## src/rtl/uart_tx_cfg.sv

```systemverilog
`timescale 1ns/1ps
`default_nettype none
// ============================================================================
// Module      : uart_tx_cfg
// Description : Configurable UART transmitter. Supports 5..8 data bits,
//               none/even/odd/mark parity, one or two stop bits, and a
//               runtime baud divisor with a fallback for divisors below 2.
//               Defining UART_TX_BREAK_EN adds the i_break input and a BREAK
//               state that holds the line low while i_break is high.
// Revision    : 1.0 - initial release
// ============================================================================
module uart_tx_cfg #(
    parameter int DIV_W     = 16,
    parameter int RESET_DIV = 868
) (
    input  logic             clock,
    input  logic             reset,
    input  logic             i_valid,
    output logic             o_ready,
    input  logic [7:0]       i_data_byte,
    input  logic [DIV_W-1:0] i_div,
    input  logic [1:0]       i_data_bits,
    input  logic [1:0]       i_parity,
    input  logic             i_two_stop,
`ifdef UART_TX_BREAK_EN
    input  logic             i_break,
`endif
    output logic             o_tx,
    output logic             o_active,
    output logic             o_done
);

    localparam logic [DIV_W-1:0] c_reset_div = DIV_W'(RESET_DIV);
    localparam logic [DIV_W-1:0] c_min_div   = DIV_W'(2);
    localparam logic [DIV_W-1:0] c_one       = DIV_W'(1);

    typedef enum logic [2:0] {
        S_IDLE   = 3'd0,
        S_START  = 3'd1,
        S_DATA   = 3'd2,
        S_PARITY = 3'd3,
        S_STOP   = 3'd4
`ifdef UART_TX_BREAK_EN
        , S_BREAK = 3'd5
`endif
    } state_t;

    state_t           r_state;
    state_t           w_state_nx;
    logic [DIV_W-1:0] r_cnt;
    logic [DIV_W-1:0] w_cnt_nx;
    logic [2:0]       r_bit_idx;
    logic [2:0]       w_bit_nx;
    logic             r_stop_idx;
    logic             w_stop_nx;
    logic             r_done;
    logic             w_done_nx;
    logic             r_init;
    logic             w_load;
    logic             w_tx;

    // Frame parameters captured at the transfer
    logic [7:0]       r_data;
    logic [DIV_W-1:0] r_div;
    logic [1:0]       r_bits;
    logic [1:0]       r_par;
    logic             r_two_stop;

`ifdef UART_TX_BREAK_EN
    logic             r_brk_rel;
    logic             w_brk_rel_nx;
`endif

    logic [DIV_W-1:0] w_div_eff;
    logic             w_bit_end;
    logic [2:0]       w_last_bit;
    logic [7:0]       w_par_mask;
    logic             w_xor;
    logic             w_par_bit;

    // The latched divisor is zero straight after reset; the break tail still
    // needs a legal bit time, so the fallback is applied here as well.
    assign w_div_eff  = (r_div < c_min_div) ? c_reset_div : r_div;
    assign w_bit_end  = (r_cnt == (w_div_eff - c_one));
    // Last data bit index is 4 + length code (5..8 bits -> index 4..7)
    assign w_last_bit = {1'b1, r_bits};
    assign w_par_mask = 8'hFF >> (2'd3 - r_bits);
    assign w_xor      = ^(r_data & w_par_mask);
    assign w_par_bit  = (r_par == 2'b01) ? w_xor :
                        (r_par == 2'b10) ? ~w_xor : 1'b1;

`ifdef UART_TX_BREAK_EN
    assign o_ready  = (r_state == S_IDLE) && r_init && !i_break;
`else
    assign o_ready  = (r_state == S_IDLE) && r_init;
`endif
    assign o_active = (r_state != S_IDLE);
    assign o_done   = r_done;
    assign o_tx     = w_tx;

    // State register, bit timing counters and transfer latches
    always_ff @(posedge clock or posedge reset) begin
        if (reset) begin
            r_state    <= S_IDLE;
            r_cnt      <= '0;
            r_bit_idx  <= '0;
            r_stop_idx <= 1'b0;
            r_done     <= 1'b0;
            r_init     <= 1'b0;
            r_data     <= '0;
            r_div      <= '0;
            r_bits     <= '0;
            r_par      <= '0;
            r_two_stop <= 1'b0;
`ifdef UART_TX_BREAK_EN
            r_brk_rel  <= 1'b0;
`endif
        end else begin
            r_state    <= w_state_nx;
            r_cnt      <= w_cnt_nx;
            r_bit_idx  <= w_bit_nx;
            r_stop_idx <= w_stop_nx;
            r_done     <= w_done_nx;
            r_init     <= 1'b1;
`ifdef UART_TX_BREAK_EN
            r_brk_rel  <= w_brk_rel_nx;
`endif
            if (w_load) begin
                r_data     <= i_data_byte;
                r_div      <= (i_div < c_min_div) ? c_reset_div : i_div;
                r_bits     <= i_data_bits;
                r_par      <= i_parity;
                r_two_stop <= i_two_stop;
            end
        end
    end

    // Next-state, counter updates and serial line value
    always_comb begin
        w_state_nx   = r_state;
        w_cnt_nx     = r_cnt;
        w_bit_nx     = r_bit_idx;
        w_stop_nx    = r_stop_idx;
        w_done_nx    = 1'b0;
        w_load       = 1'b0;
        w_tx         = 1'b1;
`ifdef UART_TX_BREAK_EN
        w_brk_rel_nx = r_brk_rel;
`endif
        case (r_state)
            S_IDLE: begin
                w_cnt_nx  = '0;
                w_bit_nx  = '0;
                w_stop_nx = 1'b0;
`ifdef UART_TX_BREAK_EN
                if (i_break) begin
                    w_state_nx   = S_BREAK;
                    w_brk_rel_nx = 1'b0;
                end else
`endif
                if (i_valid && o_ready) begin
                    w_load     = 1'b1;
                    w_state_nx = S_START;
                end
            end
            S_START: begin
                w_tx = 1'b0;
                if (w_bit_end) begin
                    w_cnt_nx   = '0;
                    w_state_nx = S_DATA;
                end else begin
                    w_cnt_nx = r_cnt + c_one;
                end
            end
            S_DATA: begin
                w_tx = r_data[r_bit_idx];
                if (w_bit_end) begin
                    w_cnt_nx = '0;
                    if (r_bit_idx == w_last_bit) begin
                        w_state_nx = (r_par == 2'b00) ? S_STOP : S_PARITY;
                    end else begin
                        w_bit_nx = r_bit_idx + 3'd1;
                    end
                end else begin
                    w_cnt_nx = r_cnt + c_one;
                end
            end
            S_PARITY: begin
                w_tx = w_par_bit;
                if (w_bit_end) begin
                    w_cnt_nx   = '0;
                    w_state_nx = S_STOP;
                end else begin
                    w_cnt_nx = r_cnt + c_one;
                end
            end
            S_STOP: begin
                w_tx = 1'b1;
                if (w_bit_end) begin
                    w_cnt_nx = '0;
                    if (r_two_stop && !r_stop_idx) begin
                        w_stop_nx = 1'b1;
                    end else begin
                        w_state_nx = S_IDLE;
                        w_done_nx  = 1'b1;
                    end
                end else begin
                    w_cnt_nx = r_cnt + c_one;
                end
            end
`ifdef UART_TX_BREAK_EN
            // Line held low until i_break falls, then one bit time of mark
            S_BREAK: begin
                if (!r_brk_rel) begin
                    w_tx     = 1'b0;
                    w_cnt_nx = '0;
                    if (!i_break) begin
                        w_brk_rel_nx = 1'b1;
                    end
                end else begin
                    w_tx = 1'b1;
                    if (w_bit_end) begin
                        w_cnt_nx     = '0;
                        w_brk_rel_nx = 1'b0;
                        w_state_nx   = S_IDLE;
                    end else begin
                        w_cnt_nx = r_cnt + c_one;
                    end
                end
            end
`endif
            default: begin
                w_state_nx = S_IDLE;
                w_cnt_nx   = '0;
                w_tx       = 1'b1;
            end
        endcase
    end

endmodule
`default_nettype wire

```

## config.mk

```make
export PLATFORM = asap7
export DESIGN_NAME = uart_tx_cfg
export DESIGN_NICKNAME = d
export VERILOG_FILES = /design/src/rtl/uart_tx_cfg.sv
export SDC_FILE = /design/constraint.sdc
export NUM_CORES = 1
export LEC_CHECK = 0
export BUFFER_PORTS_ARGS = -buffer_cell BUFx2_ASAP7_75t_R
export CAP_MARGIN = 20
export CORE_UTILIZATION = 25
export CORNER = BC
export CTS_BUF_LIST = BUFx4_ASAP7_75t_R
export CTS_CLUSTER_SIZE = 30
export DETAILED_ROUTE_END_ITERATION = 8
export SYNTH_ARGS = -nofsm -noshare
export SYNTH_HDL_FRONTEND = slang
export SYNTH_SLANG_ARGS = --single-unit
export TNS_END_PERCENT = 5
```

## constraint.sdc

```tcl
# times in ps, capacitances in fF
create_clock -name clock -period 270 [get_ports clock]
set_input_delay 13.5 -clock clock [delete_from_list [all_inputs] [get_ports clock]]
set_output_delay 13.5 -clock clock [all_outputs]
set_load 5 [all_outputs]
```

## asap7_excerpts/config.mk

```make
# Excerpt of asap7/config.mk
# A value set with ?= is a default, which the design's own settings replace.
export DONT_USE_CELLS          = *x1p*_ASAP7* *xp*_ASAP7*
export DONT_USE_CELLS          += SDF* ICG*
export IO_PLACER_H             ?= M4
export IO_PLACER_V             ?= M5
export PLACE_DENSITY ?= 0.60
export MIN_ROUTING_LAYER       ?= M2
export MIN_CLK_ROUTING_LAYER   ?= M4
export MAX_ROUTING_LAYER       ?= M7
```

## asap7_excerpts/tech.lef

```lef
# Excerpt of asap7/lef/asap7_tech_1x_201209.lef
LAYER M1
  TYPE ROUTING ;
  DIRECTION VERTICAL ;
  PITCH 0.036 ;
  WIDTH 0.018 ;
END M1
LAYER M2
  TYPE ROUTING ;
  DIRECTION HORIZONTAL ;
  WIDTH 0.018 ;
  PITCH 0.045 0.036 ;
END M2
LAYER M3
  TYPE ROUTING ;
  DIRECTION VERTICAL ;
  PITCH 0.036 ;
  WIDTH 0.018 ;
END M3
LAYER M4
  TYPE ROUTING ;
  DIRECTION HORIZONTAL ;
  PITCH 0.048 ;
  WIDTH 0.024 ;
END M4
LAYER M5
  TYPE ROUTING ;
  DIRECTION VERTICAL ;
  PITCH 0.048 ;
  WIDTH 0.024 ;
END M5
LAYER M6
  TYPE ROUTING ;
  DIRECTION HORIZONTAL ;
  PITCH 0.064 ;
  WIDTH 0.032 ;
END M6
LAYER M7
  TYPE ROUTING ;
  DIRECTION VERTICAL ;
  PITCH 0.064 ;
  WIDTH 0.032 ;
  TYPE ROUTING ;
  DIRECTION VERTICAL ;
END M7
# Excerpt of asap7/lef/asap7sc7p5t_28_R_1x_220121a.lef
SITE asap7sc7p5t
  CLASS CORE ;
  SIZE 0.054 BY 0.270 ;
END asap7sc7p5t
```

## asap7_excerpts/setRC.tcl

```tcl
# Excerpt of asap7/setRC.tcl
# kohm/um and fF/um, for estimates until the routed wires are extracted.
set_layer_rc -layer M2 -resistance 4.62311E-02 -capacitance 1.84542E-01
set_layer_rc -layer M3 -resistance 3.63251E-02 -capacitance 1.53955E-01
set_layer_rc -layer M4 -resistance 2.03083E-02 -capacitance 1.89434E-01
set_layer_rc -layer M5 -resistance 1.93005E-02 -capacitance 1.71593E-01
set_layer_rc -layer M6 -resistance 1.18619E-02 -capacitance 1.76146E-01
set_layer_rc -layer M7 -resistance 1.25311E-02 -capacitance 1.47030E-01
set_wire_rc -signal -resistance 3.23151E-02 -capacitance 1.73323E-01
set_wire_rc -clock -resistance 5.13971E-02 -capacitance 1.44549E-01
```

## asap7_excerpts/cells.lib

```liberty
/* An excerpt, not the whole library; the values are those that the flow read. Cells: for some kinds
   of gate, the type with the most instances after synthesis (run 1). It also covers part of the
   worst setup path after layout (run 1). Delay tables are given for some arcs of that path. Further
   tables are examples, with their first few index points only. Units and nominal conditions, the
   same in each file, are given once. Other cells, attributes and tables are omitted. */
/* asap7/lib/NLDM/asap7sc7p5t_INVBUF_RVT_FF_nldm_220122.lib.gz */
library (asap7sc7p5t_INVBUF_RVT_FF_nldm_211120) {
  delay_model : table_lookup;
  capacitive_load_unit (1,ff);
  leakage_power_unit : "1pW";
  time_unit : "1ps";
  voltage_unit : "1V";
  nom_temperature : 0;
  nom_voltage : 0.77;
  operating_conditions (PVT_0P77V_0C) {
    process : 1;
    temperature : 0;
    voltage : 0.77;
  }
  lu_table_template (delay_template_7x7_x1) {
    variable_1 : input_net_transition;
    variable_2 : total_output_net_capacitance;
  }
  cell (BUFx6f_ASAP7_75t_R) {
    area : 0.1458;
    pin (Y) {
      direction : output;
      function : "A";
      timing () {
        related_pin : "A";
        timing_sense : positive_unate;
        timing_type : combinational;
        cell_rise (delay_template_7x7_x1) {
          index_1 ("5, 10, 20, 40, 80, 160, 320");
          index_2 ("2.88, 5.76, 11.52, 23.04, 46.08, 92.16, 184.32");
          values ( \
            "11.1796, 12.8783, 15.8158, 21.211, 31.6714, 52.4367, 93.878", \
            "12.7552, 14.4453, 17.3573, 22.7503, 33.1754, 54.0266, 95.4381", \
            "15.2904, 17.0001, 19.9247, 25.3504, 35.7968, 56.5456, 97.9057", \
            "18.7636, 20.5212, 23.5191, 28.9429, 39.4394, 60.216, 101.649", \
            "23.2679, 25.1298, 28.2278, 33.6601, 44.03, 64.9119, 106.453", \
            "28.7549, 30.8306, 34.1025, 39.6278, 50.11, 70.8639, 112.367", \
            "34.8474, 37.2272, 40.9109, 46.8083, 57.3144, 77.7961, 119.399" \
          );
        }
      }
    }
    pin (A) {
      direction : input;
      capacitance : 1.33316;
      rise_capacitance : 1.33316;
      fall_capacitance : 1.32962;
    }
  }
  cell (INVx1_ASAP7_75t_R) {
    area : 0.04374;
    leakage_power () {
      value : 32.6162;
    }
    pin (Y) {
      direction : output;
      function : "!A";
    }
    pin (A) {
      direction : input;
      capacitance : 0.683716;
      rise_capacitance : 0.683678;
      fall_capacitance : 0.683716;
    }
  }
}
/* asap7/lib/NLDM/asap7sc7p5t_OA_RVT_FF_nldm_211120.lib.gz */
library (asap7sc7p5t_OA_RVT_FF_nldm_211120) {
  lu_table_template (delay_template_7x7_x1) {
    variable_1 : input_net_transition;
    variable_2 : total_output_net_capacitance;
  }
  cell (OA21x2_ASAP7_75t_R) {
    area : 0.10206;
    leakage_power () {
      value : 118.393;
    }
    pin (Y) {
      direction : output;
      function : "(A1 * B) + (A2 * B)";
    }
    pin (A1) {
      direction : input;
      capacitance : 0.618357;
      rise_capacitance : 0.61012;
      fall_capacitance : 0.618357;
    }
    pin (A2) {
      direction : input;
      capacitance : 0.64849;
      rise_capacitance : 0.64849;
      fall_capacitance : 0.648421;
    }
    pin (B) {
      direction : input;
      capacitance : 0.636321;
      rise_capacitance : 0.636321;
      fall_capacitance : 0.629252;
    }
  }
  cell (OAI21x1_ASAP7_75t_R) {
    area : 0.11664;
    pin (Y) {
      direction : output;
      function : "(!A1 * !A2) + (!B)";
      timing () {
        related_pin : "A2";
        timing_sense : negative_unate;
        timing_type : combinational;
        cell_fall (delay_template_7x7_x1) {
          index_1 ("5, 10, 20, 40, 80, 160, 320");
          index_2 ("0.72, 1.44, 2.88, 5.76, 11.52, 23.04, 46.08");
          values ( \
            "6.1407, 7.62529, 10.5357, 16.291, 27.7669, 50.6991, 96.5487", \
            "7.03989, 8.62288, 11.5487, 17.3292, 28.7951, 51.7664, 97.5718", \
            "8.36556, 10.1542, 13.3661, 19.3591, 30.8321, 53.7934, 99.5353", \
            "10.1684, 12.3779, 16.1787, 22.8269, 34.9538, 57.8568, 103.512", \
            "12.2802, 15.118, 19.957, 28.0669, 41.8763, 65.9036, 111.606", \
            "14.4928, 18.3007, 24.6923, 35.2034, 52.0272, 79.6169, 127.832", \
            "16.2646, 21.3055, 29.7408, 43.5864, 65.4117, 99.0525, 155.253" \
          );
        }
      }
    }
    pin (A1) {
      direction : input;
      capacitance : 1.23921;
      rise_capacitance : 1.23921;
      fall_capacitance : 1.22492;
    }
    pin (A2) {
      direction : input;
      capacitance : 1.07892;
      rise_capacitance : 1.07761;
      fall_capacitance : 1.07892;
    }
    pin (B) {
      direction : input;
      capacitance : 1.37889;
      rise_capacitance : 1.37827;
      fall_capacitance : 1.37889;
    }
  }
}
/* asap7/lib/NLDM/asap7sc7p5t_SIMPLE_RVT_FF_nldm_211120.lib.gz */
library (asap7sc7p5t_SIMPLE_RVT_FF_nldm_250407) {
  lu_table_template (delay_template_7x7) {
    variable_1 : input_net_transition;
    variable_2 : total_output_net_capacitance;
  }
  power_lut_template (power_template_7x7) {
    variable_1 : input_transition_time;
    variable_2 : total_output_net_capacitance;
  }
  cell (AND5x2_ASAP7_75t_R) {
    area : 0.2916;
    pin (Y) {
      direction : output;
      function : "(A * B * C * D * E)";
      timing () {
        related_pin : "A";
        timing_sense : positive_unate;
        timing_type : combinational;
        cell_fall (delay_template_7x7) {
          index_1 ("5, 10, 20, 40, 80, 160, 320");
          index_2 ("5.76, 11.52, 23.04, 46.08, 92.16, 184.32, 368.64");
          values ( \
            "20.2504, 27.1943, 40.6507, 67.4099, 120.909, 227.848, 441.766", \
            "21.9576, 28.9033, 42.3754, 69.1356, 122.636, 229.621, 443.5", \
            "25.2219, 32.1939, 45.6496, 72.4628, 125.908, 232.851, 446.77", \
            "30.2858, 37.3392, 50.8278, 77.6245, 131.085, 238.122, 451.991", \
            "37.1852, 44.3517, 57.9525, 84.7736, 138.301, 245.212, 459.132", \
            "46.8937, 54.3743, 67.963, 94.8112, 148.385, 255.372, 469.202", \
            "60.6531, 68.6682, 82.5881, 109.379, 163.032, 269.879, 483.683" \
          );
        }
      }
    }
    pin (A) {
      direction : input;
      capacitance : 1.08663;
      rise_capacitance : 1.08328;
      fall_capacitance : 1.08663;
    }
    pin (B) {
      direction : input;
      capacitance : 1.0386;
      rise_capacitance : 1.0386;
      fall_capacitance : 1.00759;
    }
    pin (C) {
      direction : input;
      capacitance : 1.07039;
      rise_capacitance : 1.07039;
      fall_capacitance : 1.03911;
    }
    pin (D) {
      direction : input;
      capacitance : 1.03709;
      rise_capacitance : 1.03709;
      fall_capacitance : 1.00225;
    }
    pin (E) {
      direction : input;
      capacitance : 1.02537;
      rise_capacitance : 1.02537;
      fall_capacitance : 0.990492;
    }
  }
  cell (NAND2x1_ASAP7_75t_R) {
    area : 0.08748;
    cell_leakage_power : 73.0228;
    leakage_power () {
      value : 73.0228;
    }
    pin (Y) {
      direction : output;
      function : "(!A) + (!B)";
      internal_power () {
        related_pin : "B";
        rise_power (power_template_7x7) {
          index_1 ("5, 10, 20");
          index_2 ("0.72, 1.44, 2.88");
          values ( \
            "0.258992, 0.283162, 0.305277", \
            "0.236216, 0.257186, 0.281577", \
            "0.228164, 0.240709, 0.257539" \
          );
        }
      }
    }
    pin (A) {
      direction : input;
      capacitance : 1.07898;
      rise_capacitance : 1.07898;
      fall_capacitance : 1.04531;
    }
    pin (B) {
      direction : input;
      capacitance : 1.08055;
      rise_capacitance : 1.07894;
      fall_capacitance : 1.08055;
    }
  }
}
/* asap7/lib/NLDM/asap7sc7p5t_SEQ_RVT_FF_nldm_220123.lib */
library (asap7sc7p5t_SEQ_RVT_FF_nldm_220123) {
  power_lut_template (passive_power_template_7x1) {
    variable_1 : input_transition_time;
  }
  cell (DFFASRHQNx1_ASAP7_75t_R) {
    area : 0.37908;
    leakage_power () {
      value : 190.671;
    }
    pin (QN) {
      direction : output;
      function : "IQN";
    }
    pin (CLK) {
      direction : input;
      capacitance : 0.503152;
      rise_capacitance : 0.503152;
      fall_capacitance : 0.502958;
      internal_power () {
        when : "(!D * !RESETN * !SETN * !QN)";
        rise_power (passive_power_template_7x1) {
          index_1 ("5, 10");
          values ( \
            "0.3345, 0.32966" \
          );
        }
      }
    }
    pin (D) {
      direction : input;
      capacitance : 0.623429;
      rise_capacitance : 0.623429;
      fall_capacitance : 0.620511;
    }
    pin (RESETN) {
      direction : input;
      capacitance : 0.802909;
      rise_capacitance : 0.802909;
      fall_capacitance : 0.800303;
    }
    pin (SETN) {
      direction : input;
      capacitance : 1.16446;
      rise_capacitance : 1.16211;
      fall_capacitance : 1.16446;
    }
    ff (IQN,IQNN) {
      clear : "!SETN";
      clocked_on : "CLK";
      next_state : "!D";
      preset : "!RESETN";
    }
  }
}
```

# Yosys cells after proc, flatten, opt, wreduce, memory -nomap -nowiden
# Cells that the tools add are included.
[word_totals]
out_inout_bits = 4
word_cells = 81
input_bits = 32
reg_bits = 54
[classes]
addsub = 4
n_mux = 29
reduce_logical = 14
n_shift = 1
eq_ne = 17
n_lt_le_gt_ge = 3
n_bitwise = 2
[op_table]
columns = ["operator", "count"]
rows = [
  ["2-to-1 mux 16 bit", 4],
  ["less-than comparator 16 x 2 -> 1 bit (second input constant)", 2],
  ["2-to-1 mux 3 bit", 10],
  ["adder 16 x 1 -> 16 bit (second input constant)", 1],
  ["== test 16 bit", 1],
  ["!= test 2 bit (second input constant)", 8],
  ["subtractor 16 x 1 -> 16 bit (second input constant)", 1],
  ["one-hot mux 3 bit (5 select lines)", 1],
  ["2-to-1 mux 1 bit", 10],
  ["bitwise AND 8 bit", 1],
  ["parity 8 bit", 1],
  ["right shift 8 x 2 -> 8 bit (first input constant)", 1],
  ["AND reduction 7 bit", 1],
  ["== test 3 x 2 -> 1 bit (second input constant)", 2],
  ["one-hot mux 3 bit (2 select lines)", 1],
  ["AND reduction 3 bit", 2],
  ["less-than comparator 3 x 4 -> 1 bit (second input constant)", 1],
  ["nonzero test 2 bit", 2],
  ["OR reduction 4 bit", 1],
  ["adder 3 x 1 -> 3 bit (second input constant)", 1],
  ["binary-select mux 1 bit (select 3 bit)", 1],
  ["== test 3 x 1 -> 1 bit (second input constant)", 1],
  ["== test 3 bit", 1],
  ["== test 3 bit (second input constant)", 1],
  ["other kinds (12)", 14],
]

# Longest topological paths before layout
# Gate-level depths: netlist (run 1).
[depth]
word_depth = 8
depth_mapped = 12
ltp_nobuf = 8

# Least setup slack after synthesis (run 1)
# Ideal clock, no wire load.
[synth_timing]
kind = "register to register"
from = "register r_cnt[0]"
to = "register r_cnt[15]"
setup_time_ps = 14.5
stages_incl_launch_ff = 9
setup_slack_ps = -27.3
required_ps = 255.5
arrival_time_ps = 282.8
path_buffers = 0
synth_period_minus_slack_ps = 297.3
path_cell_list = "DFFASRHQNx1 > OR5x1 > OR4x1 > OR3x1 > OR3x1 > OR3x1 > OR2x2 > XOR2x2 > AND2x4"
[synth_between]
elab_chain_len = 3
word_cells_on_any_way = 4
classes_between = "1 x add/sub; 1 x eq/ne; 2 x mux"
[synth_rtl]
columns = ["element", "line", "text"]
rows = [
  ["start: declaration", "50", "logic [DIV_W-1:0] r_cnt;"],
  ["start signal: assignment", "120", "r_cnt <= w_cnt_nx;"],
  ["adder 16 x 1 -> 16 bit / == test 16 bit (equally long branches)", "n/a", ""],
  ["2-to-1 mux 16 bit (*) (2 in a row)", "n/a", ""],
  ["via w_cnt_nx[15]", "51", "logic [DIV_W-1:0] w_cnt_nx;"],
]
# The timed path passes the listed nets; every way through them passes the cells marked *.
# A chain may end at the register's enable or synchronous reset.

# Worst setup path in the final report (run 1)
[layout_timing]
from = "register r_div[3]"
to = "register r_cnt[11]"
[layout_between]
elab_chain_len = 6
[layout_rtl]
columns = ["element", "line", "text"]
rows = [
  ["start: declaration", "64", "logic [DIV_W-1:0] r_div;"],
  ["start signal: assignment", "130", "r_div <= (i_div < c_min_div) ? c_reset_div : i_div;"],
  ["less-than comparator 16 x 2 -> 1 bit", "83", "assign w_div_eff = (r_div < c_min_div) ? c_reset_div : r_div;"],
  ["2-to-1 mux 16 bit (*)", "83", ""],
  ["subtractor 16 x 1 -> 16 bit (*)", "84", "assign w_bit_end = (r_cnt == (w_div_eff - c_one));"],
  ["== test 16 bit (*)", "84", ""],
  ["2-to-1 mux 16 bit (*) (2 in a row)", "n/a", ""],
  ["via w_cnt_nx[11]", "51", ""],
]
# Marked as above.

# Use of the excerpt's cells after synthesis (run 1)
[synth_cells_by_type]
columns = ["lib_cell", "count", "area_um2"]
rows = [
  ["DFFASRHQNx1", 54, 20.470],
  ["NAND2x1", 41, 3.587],
  ["INVx1", 33, 1.443],
  ["OA21x2", 26, 2.654],
  ["OAI21x1", 9, 1.050],
  ["BUFx6f", 5, 0.729],
  ["AND5x2", 2, 0.583],
  ["types not in the excerpt (33)", 214, 25.267],
  ["total", 384, 55.783],
]

# Cell delays on the worst setup path of the routed design (run 1)
# Extracted parasitics: loads include the wires, and delays are computed at the effective capacitance, not at the whole load.
[layout_launch]
kind = "register to register"
launch_clk_at_ps = 44.8
[layout_path_arcs]
columns = ["lib_cell", "pins", "edges", "wire_delay_in_ps", "in_slew_ps", "fanout", "load_cap_fF", "cell_delay_ps"]
rows = [
  ["DFFASRHQNx1", "CLK to QN", "rise to rise", 0.0, 21.7, 2, 1.44, 45.0],
  ["AND4x2", "C to Y", "rise to rise", 0.1, 18.3, 3, 3.30, 31.7],
  ["AND4x2", "C to Y", "rise to rise", 0.8, 18.5, 4, 4.58, 34.2],
  ["BUFx6f", "A to Y", "rise to rise", 0.4, 22.5, 3, 2.86, 15.6],
  ["OAI21x1", "A2 to Y", "rise to fall", 0.3, 6.8, 3, 1.95, 9.0],
  ["OA211x2", "B to Y", "fall to fall", 0.1, 20.6, 1, 0.76, 29.1],
  ["OR3x1", "A to Y", "fall to fall", 0.1, 9.4, 3, 3.33, 26.8],
  ["AND5x2", "A to Y", "fall to fall", 0.5, 22.0, 4, 4.56, 24.1],
  ["NOR2x2", "B to Y", "fall to rise", 0.3, 16.2, 2, 3.04, 11.2],
  ["BUFx6f", "A to Y", "rise to rise", 0.2, 14.7, 8, 9.34, 16.4],
  ["AND3x4", "A to Y", "rise to rise", 2.5, 15.9, 1, 0.65, 19.6],
]
[layout_path_end]
arrival_time_ps = 312.9
required_ps = 302.2
setup_slack_ps = -10.7

==> metrics.cfg, run 1 <==
[synthesis]
ys_seq_area_share_pct = 36.7
synth_area_um2 = 55.8
synth_cell_type_count = 40
synth_area_per_cell_um2 = 0.145
synth_top_area_share_pct = 36.7
synth_area_leader_cell = DFFASRHQNx1
synth-seq-cells = 54
postSynthCellCount = 384
synth_area_leaders = DFFASRHQNx1 37%, NAND2x1 6.4%, XNOR2x2 5.2%, OA21x2 4.8%, XOR2x2 2.9%
yosysWarnings = 1

[routing]
drc = 0
wl_m3_um = 540
ant_nets = 0
drt_wl_total_mm = 1.19
vias = 4199
vias_per_cell = 6.09
routedWlPerCell_um = 1.72
drt_iter0_drc = 60
wl_m2_um = 513
dr.pass1.iters = 4
routed-wl-m4_um = 116

[worst_setup_path]
crit_path_end_kind = flop
crit_path_max_fanout = 8
r2r_slack_ps = -11
worstPathRequired_ps = 302
rr_worst_depth = 10
crit_type = flop to flop
cp.arrival_ps = 313
start_kind = flop

[clock_tree]
cts_tree = done
clkLatencyLatePin_ps = 45
htree_levels = 2
cts-root-buf = BUFx4
clockBufferDepth = 2
clkSinkCount = 54
cts_made_buffers = 5
clk_pin_slew_worst_paths_ps = 22

[sta]
finClkSkew_ps = 3.13
finalCritPeriodShare_pct = 104
slew_headroom_pct = 57.8
setup_ws_ps = -10.7
hold_viol = 3
whs_ps = -2.83
tightest_slew_ps = 135
drv_slew = 0
setup_viol = 23
fmax_mhz = 3560
tns_ps = -157
fin_crit_ps = 281
grt_setup_unrepaired = yes

[power]
powerDensity_nw_per_um2 = 18200
internal_power_w = 0.000839
p_sw_w = 0.000484
clkPwrFrac_pct = 10.4
sw_frac_of_total_pct = 36.6
p_total_w = 0.00132
vdd_drop_max_uv = 4260
pwr-share-seq_pct = 29.8
p_comb_share_pct = 59.8
p_leak_nw = 41.5

[place]
gp_congestion = 0.570
io_buffers = 35
place_hpwl_um = 920
placed_area_um2 = 67.4

[finish]
fillers = 993
final_common_cell = BUFx2
antenna_cells = 0
mostFrequentLayoutCells = 84 x BUFx2, 67 x BUFx3, 55 x TIEHIx1, 54 x DFFASRHQNx1, 41 x NAND2x1
nets = 613
areaGrowthSynthToFinish_pct = 30.2
multi_input_area_um2 = 31.8
design_area_um2 = 72.6
drive_above_1_share_pct = 48.8
fin_util_pct = 32.8
seqCellArea_um2 = 20.5

[global_routing]
grt_pass1_vias = 3945
grt-ovfl-total = 0
grt_pass1_wl_mm = 1.95
grtUsageTotal_pct = 5.26
grt_max_degree = 55

[floorplanning]
core_area_um2 = 221
fp.dieH_um = 16.9
fp.dieW_um = 16.9
dieArea_um2 = 287
fp-row-count = 55
boundaryPins = 36
initial_core_util_pct = 25.2

[flow_run]
maxCapViolations = 0

[outcome]
violations = negative hold slack, negative setup slack
status = complete, but fails checks

[min_path]
hold_path_class = input pin to asynchronous set/reset pin

[cell type report]
| type | instances | share of cell area, % |
|---|---|---|
| Clock buffer | 5 | 0.703 |
| Clock inverter | 1 | 0.0803 |
| Inverter | 33 | 1.99 |
| Multi-Input combinational cell | 276 | 43.8 |
| Sequential cell | 54 | 28.2 |
| Tap cell | 110 | 4.42 |
| Tie cell | 55 | 3.31 |
| Timing Repair Buffer | 156 | 17.5 |
[synthesized netlist by cell type]
| master | number |
|---|---|
| AO21x1 | 13 |
| AND3x1 | 18 |
| OR3x1 | 17 |
| AND5x2 | 2 |
| AO31x2 | 3 |
| OA211x2 | 10 |
| NOR2x2 | 1 |
| AO221x1 | 1 |
| NOR2x1 | 9 |
| XOR2x2 | 10 |
| OR4x1 | 6 |
| AO32x1 | 3 |
| OAI21x1 | 9 |
| BUFx12f | 2 |
| TIEHIx1 | 1 |
| NAND3x1 | 7 |
| AND3x4 | 7 |
| OA22x2 | 5 |
| AOI211x1 | 2 |
| BUFx3 | 1 |
| AND2x4 | 4 |
| INVx1 | 33 |
| OR2x2 | 18 |
| OR4x2 | 1 |
| OA21x2 | 26 |
| OAI22x1 | 3 |
| AO211x2 | 1 |
| AND5x1 | 7 |
| AND4x2 | 2 |
| BUFx2 | 12 |
| NOR3x1 | 3 |
| NAND2x1 | 41 |
| DFFASRHQNx1 | 54 |
| AND4x1 | 10 |
| OR5x1 | 3 |
| AOI21x1 | 5 |
| AOI221x1 | 1 |
| XNOR2x2 | 18 |
| AND2x2 | 10 |
| BUFx6f | 5 |
[through the flow]
step	hold WS (ps)	instances	worst slack, ps
5_1_grt	1.09	690	-18.1
2_1_floorplan	14.2	438	-27.3
3_5_place_dp	30.0	626	-12.9
4_1_cts	2.25	690	-8.64
6_report	-2.83	690	-10.7
3_3_place_gp	30.0	626	-9.87
[routing by layer]
layer	share of wire, %	GRT usage (%)	vias to the layer above
M5	1.2	0.840	0
M2	43	13.7	2335
M3	46	9.66	175
M4	9.8	1.61	13
M1	-	-	1676
M6	0	0	0
M7	0	0	-
[logic make-up (layout without fill, tap and decap cells)]
logic type / Yosys count / after routing / synth area share [%]
simple gates: 166 / 166 / 31.2
other cells: 1 / 55 / 0.0784
flops: 54 / 54 / 36.7
xor+xnor: 28 / 28 / 8.05
compound gates: 82 / 82 / 17.5
buf+inv: 53 / 195 / 6.56
[registers in the layout, summed over array words and instances (netlist names)]
name        cells
r_data          8
r_bits          2
r_init          1
r_two_stop      1
r_div          16
o_done          1
r_bit_idx       3
r_stop_idx      1
r_cnt          16
r_state         3
r_par           2
[timing repair]
action,4_1_cts,5_1_grt
hold endpoints to repair,30,0
pin swaps,14,5
endpoints found under the setup margin,24,24
setup buffers,7,0
cloned,2,0
gates resized for setup,8,0
hold buffers,49,0
[critical path, stage by stage, from the launching register on]
cell and delay [ps]:
DFFASRHQNx1 45, AND4x2 32, AND4x2 34, BUFx6f 16
OAI21x1 9, OA211x2 29, OR3x1 27, AND5x2 24
NOR2x2 11, BUFx6f 16, AND3x4 20
[power by group through the flow]
stage                     registers [W]  logic, W  clock network (W)
final                          0.000394  0.000791           0.000138
after floorplan                0.000433  0.000568                  0
after detailed placement       0.000408  0.000751                  0
after CTS                      0.000395  0.000793           0.000140
after global routing           0.000399  0.000825           0.000148
after global placement         0.000406  0.000748                  0
[worst paths after layout]
check / from / endpoint
min reg2reg: r_two_stop / o_done
max reg2reg: r_div[3] / r_cnt[11]
min: reset / r_div[4]
max in group asynchronous: reset / r_cnt[9]
max: r_div[3] / r_cnt[11]
min in group clock: i_parity[0] / r_par[0]
(Power assumes the default switching activity.)
==> inputs of run 2 (changes only) <==
RECOVER_POWER = 100   (was not set)
==> run 2 against run 1 <==
Effect of this change:
- fmax about the same
- highest routed layer unchanged
- combinational power is essentially flat
- the run ends with negative setup slack unresolved
- first-iteration DRC count increased by 18%
- largest cell class unchanged
==> metrics.cfg, run 2 (synthesis gave the netlist of run 1 again) <==
[routing]
dr.pass1.iters = 4
drc = 0
vias = 4234
drt_wl_total_mm = 1.19
routedWlPerCell_um = 1.72
vias_per_cell = 6.14
ant_nets = 0
drt_iter0_drc = 71

[global_routing]
grtUsageTotal_pct = 5.26
grt_pass1_wl_mm = 1.95
grt_max_degree = 55
grt_pass1_vias = 3945
grt-ovfl-total = 0

[power]
sw_frac_of_total_pct = 36.6
p_leak_nw = 41.4
clkPwrFrac_pct = 10.4
internal_power_w = 0.000839
p_sw_w = 0.000484
vdd_drop_max_uv = 4250
p_comb_share_pct = 59.8
powerDensity_nw_per_um2 = 18200
pwr-share-seq_pct = 29.8

[floorplanning]
fp.dieH_um = 16.9
initial_core_util_pct = 25.2
fp.dieW_um = 16.9
fp-row-count = 55
core_area_um2 = 221
boundaryPins = 36
dieArea_um2 = 287

[outcome]
violations = negative setup slack
status = complete, but fails checks

[worst_setup_path]
cp_slowest_cell = DFFASRHQNx1
start_kind = flop
crit_family = simple AND/OR/NAND/NOR gates
cp_cell_sequence = AND4x2, AND4x2, BUFx6f, OAI21x1, OA211x2, OR3x1, AND5x2, NOR2x2, BUFx6f, AND3x4
worstPathRequired_ps = 302
crit_type = flop to flop
slowest_delay_ps = 45
crit_path_end_kind = flop
crit_buf_inv = 2
crit_path_max_fanout = 8
cp.arrival_ps = 312
r2r_slack_ps = -11

[clock_tree]
cts-root-buf = BUFx4
clockBufferDepth = 2
clkLatencyLatePin_ps = 45
clk_pin_slew_worst_paths_ps = 22
clkSinkCount = 54
cts_made_buffers = 5
cts_tree = done
htree_levels = 2

[place]
io_buffers = 35
dpl_worst_slack_ps = -12.9
place_hpwl_um = 920
gp_congestion = 0.570

[sta]
hold_viol = 0
finClkSkew_ps = 3.11
setup_viol = 23
tightest_slew_ps = 185
setup_ws_ps = -10.6
drv_slew = 0
fmax_mhz = 3560
fin_crit_ps = 281
grt_setup_unrepaired = yes
slew_headroom_pct = 42.0
tns_ps = -154
finalCritPeriodShare_pct = 104

[finish]
areaGrowthSynthToFinish_pct = 30.1
nets = 613
drive_above_1_share_pct = 48.8
mostFrequentLayoutCells = 87 x BUFx2, 64 x BUFx3, 55 x TIEHIx1, 54 x DFFASRHQNx1, 41 x NAND2x1
top_regs = r_cnt: 16 flops, r_div: 16 flops, r_data: 8 flops
antenna_cells = 0
final_common_cell = BUFx2

[flow_run]
maxCapViolations = 0

[min_path]
hold_path_class = input pin to flop

==> run 2: worst register-to-register path, delay by kind of cell (launching register included) <==
| family | cells | stage delay [ps] |
|---|---|---|
| simple gates | 6 | 151 |
| flops | 1 | 45 |
| compound gates | 2 | 38 |
| buf+inv | 2 | 33 |
==> run 2: what timing repair did <==
action / 4_1_cts / 5_1_grt
pin swaps: 14 / 5
gates cloned: 2 / 0
hold endpoints to repair: 30 / 0
hold buffers: 49 / 0
resized for setup: 8 / 0
setup buffers: 7 / 0
endpoints found under the setup margin: 24 / 24
==> run 2: layout make-up <==
class | instances | area [µm²]
fillers | 995 | 149
clock inverters | 1 | 0.0583
tie cells | 55 | 2.41
flip-flops and latches | 54 | 20.5
multi-input cells | 276 | 31.8
well taps | 110 | 3.21
repair buffers | 156 | 12.7
inverters | 33 | 1.44
clock buffers | 5 | 0.510
==> run 2: path summary, 6_finish.rpt <==
check | start | endpoint | cells after the start
worst max-delay path | r_div[3] | r_cnt[13] | 10
worst min-delay path | i_parity[0] | r_par[0] | 4
worst max register to register | r_div[3] | r_cnt[13] | 10
worst min register to register | r_two_stop | o_done | 1
max in group asynchronous | reset | r_cnt[9] | 3
min in group asynchronous | reset | r_div[4] | 3
==> run 2: power by group through the flow <==
stage	clock [W]	combinational (W)	sequential, W
finish	0.000138	0.000791	0.000394
global route	0.000148	0.000825	0.000399
CTS	0.000140	0.000793	0.000395
global placement	0	0.000748	0.000406
floorplan	0	0.000568	0.000433
detailed placement	0	0.000751	0.000408
==> run 2: per-stage QoR <==
step | hold slack (ps) | instance area, µm² | cells | utilization, % | power (W)
4_1_cts | 2.25 | 72.6 | 690 | 32.8 | 0.00133
3_3_place_gp | 30.0 | 67.4 | 626 | 30.4 | 0.00115
6_report | 2.49 | 72.6 | 690 | 32.8 | 0.00132
3_5_place_dp | 30.0 | 67.4 | 626 | 30.4 | 0.00116
2_1_floorplan | 14.2 | 58.1 | 438 | - | 0.00100
5_1_grt | 1.09 | 72.6 | 690 | 32.8 | 0.00137
==> run 2: metal layers <==
metal / vias up / GRT usage (%) / part of all wire (%) / wire [µm]
M7: - / 0 / 0 / 0
M6: 0 / 0 / 0 / 0
M5: 0 / 0.840 / 1.5 / 18
M4: 16 / 1.61 / 9.2 / 110
M3: 171 / 9.66 / 45 / 540
M2: 2371 / 13.7 / 44 / 520
M1: 1676 / - / - / -
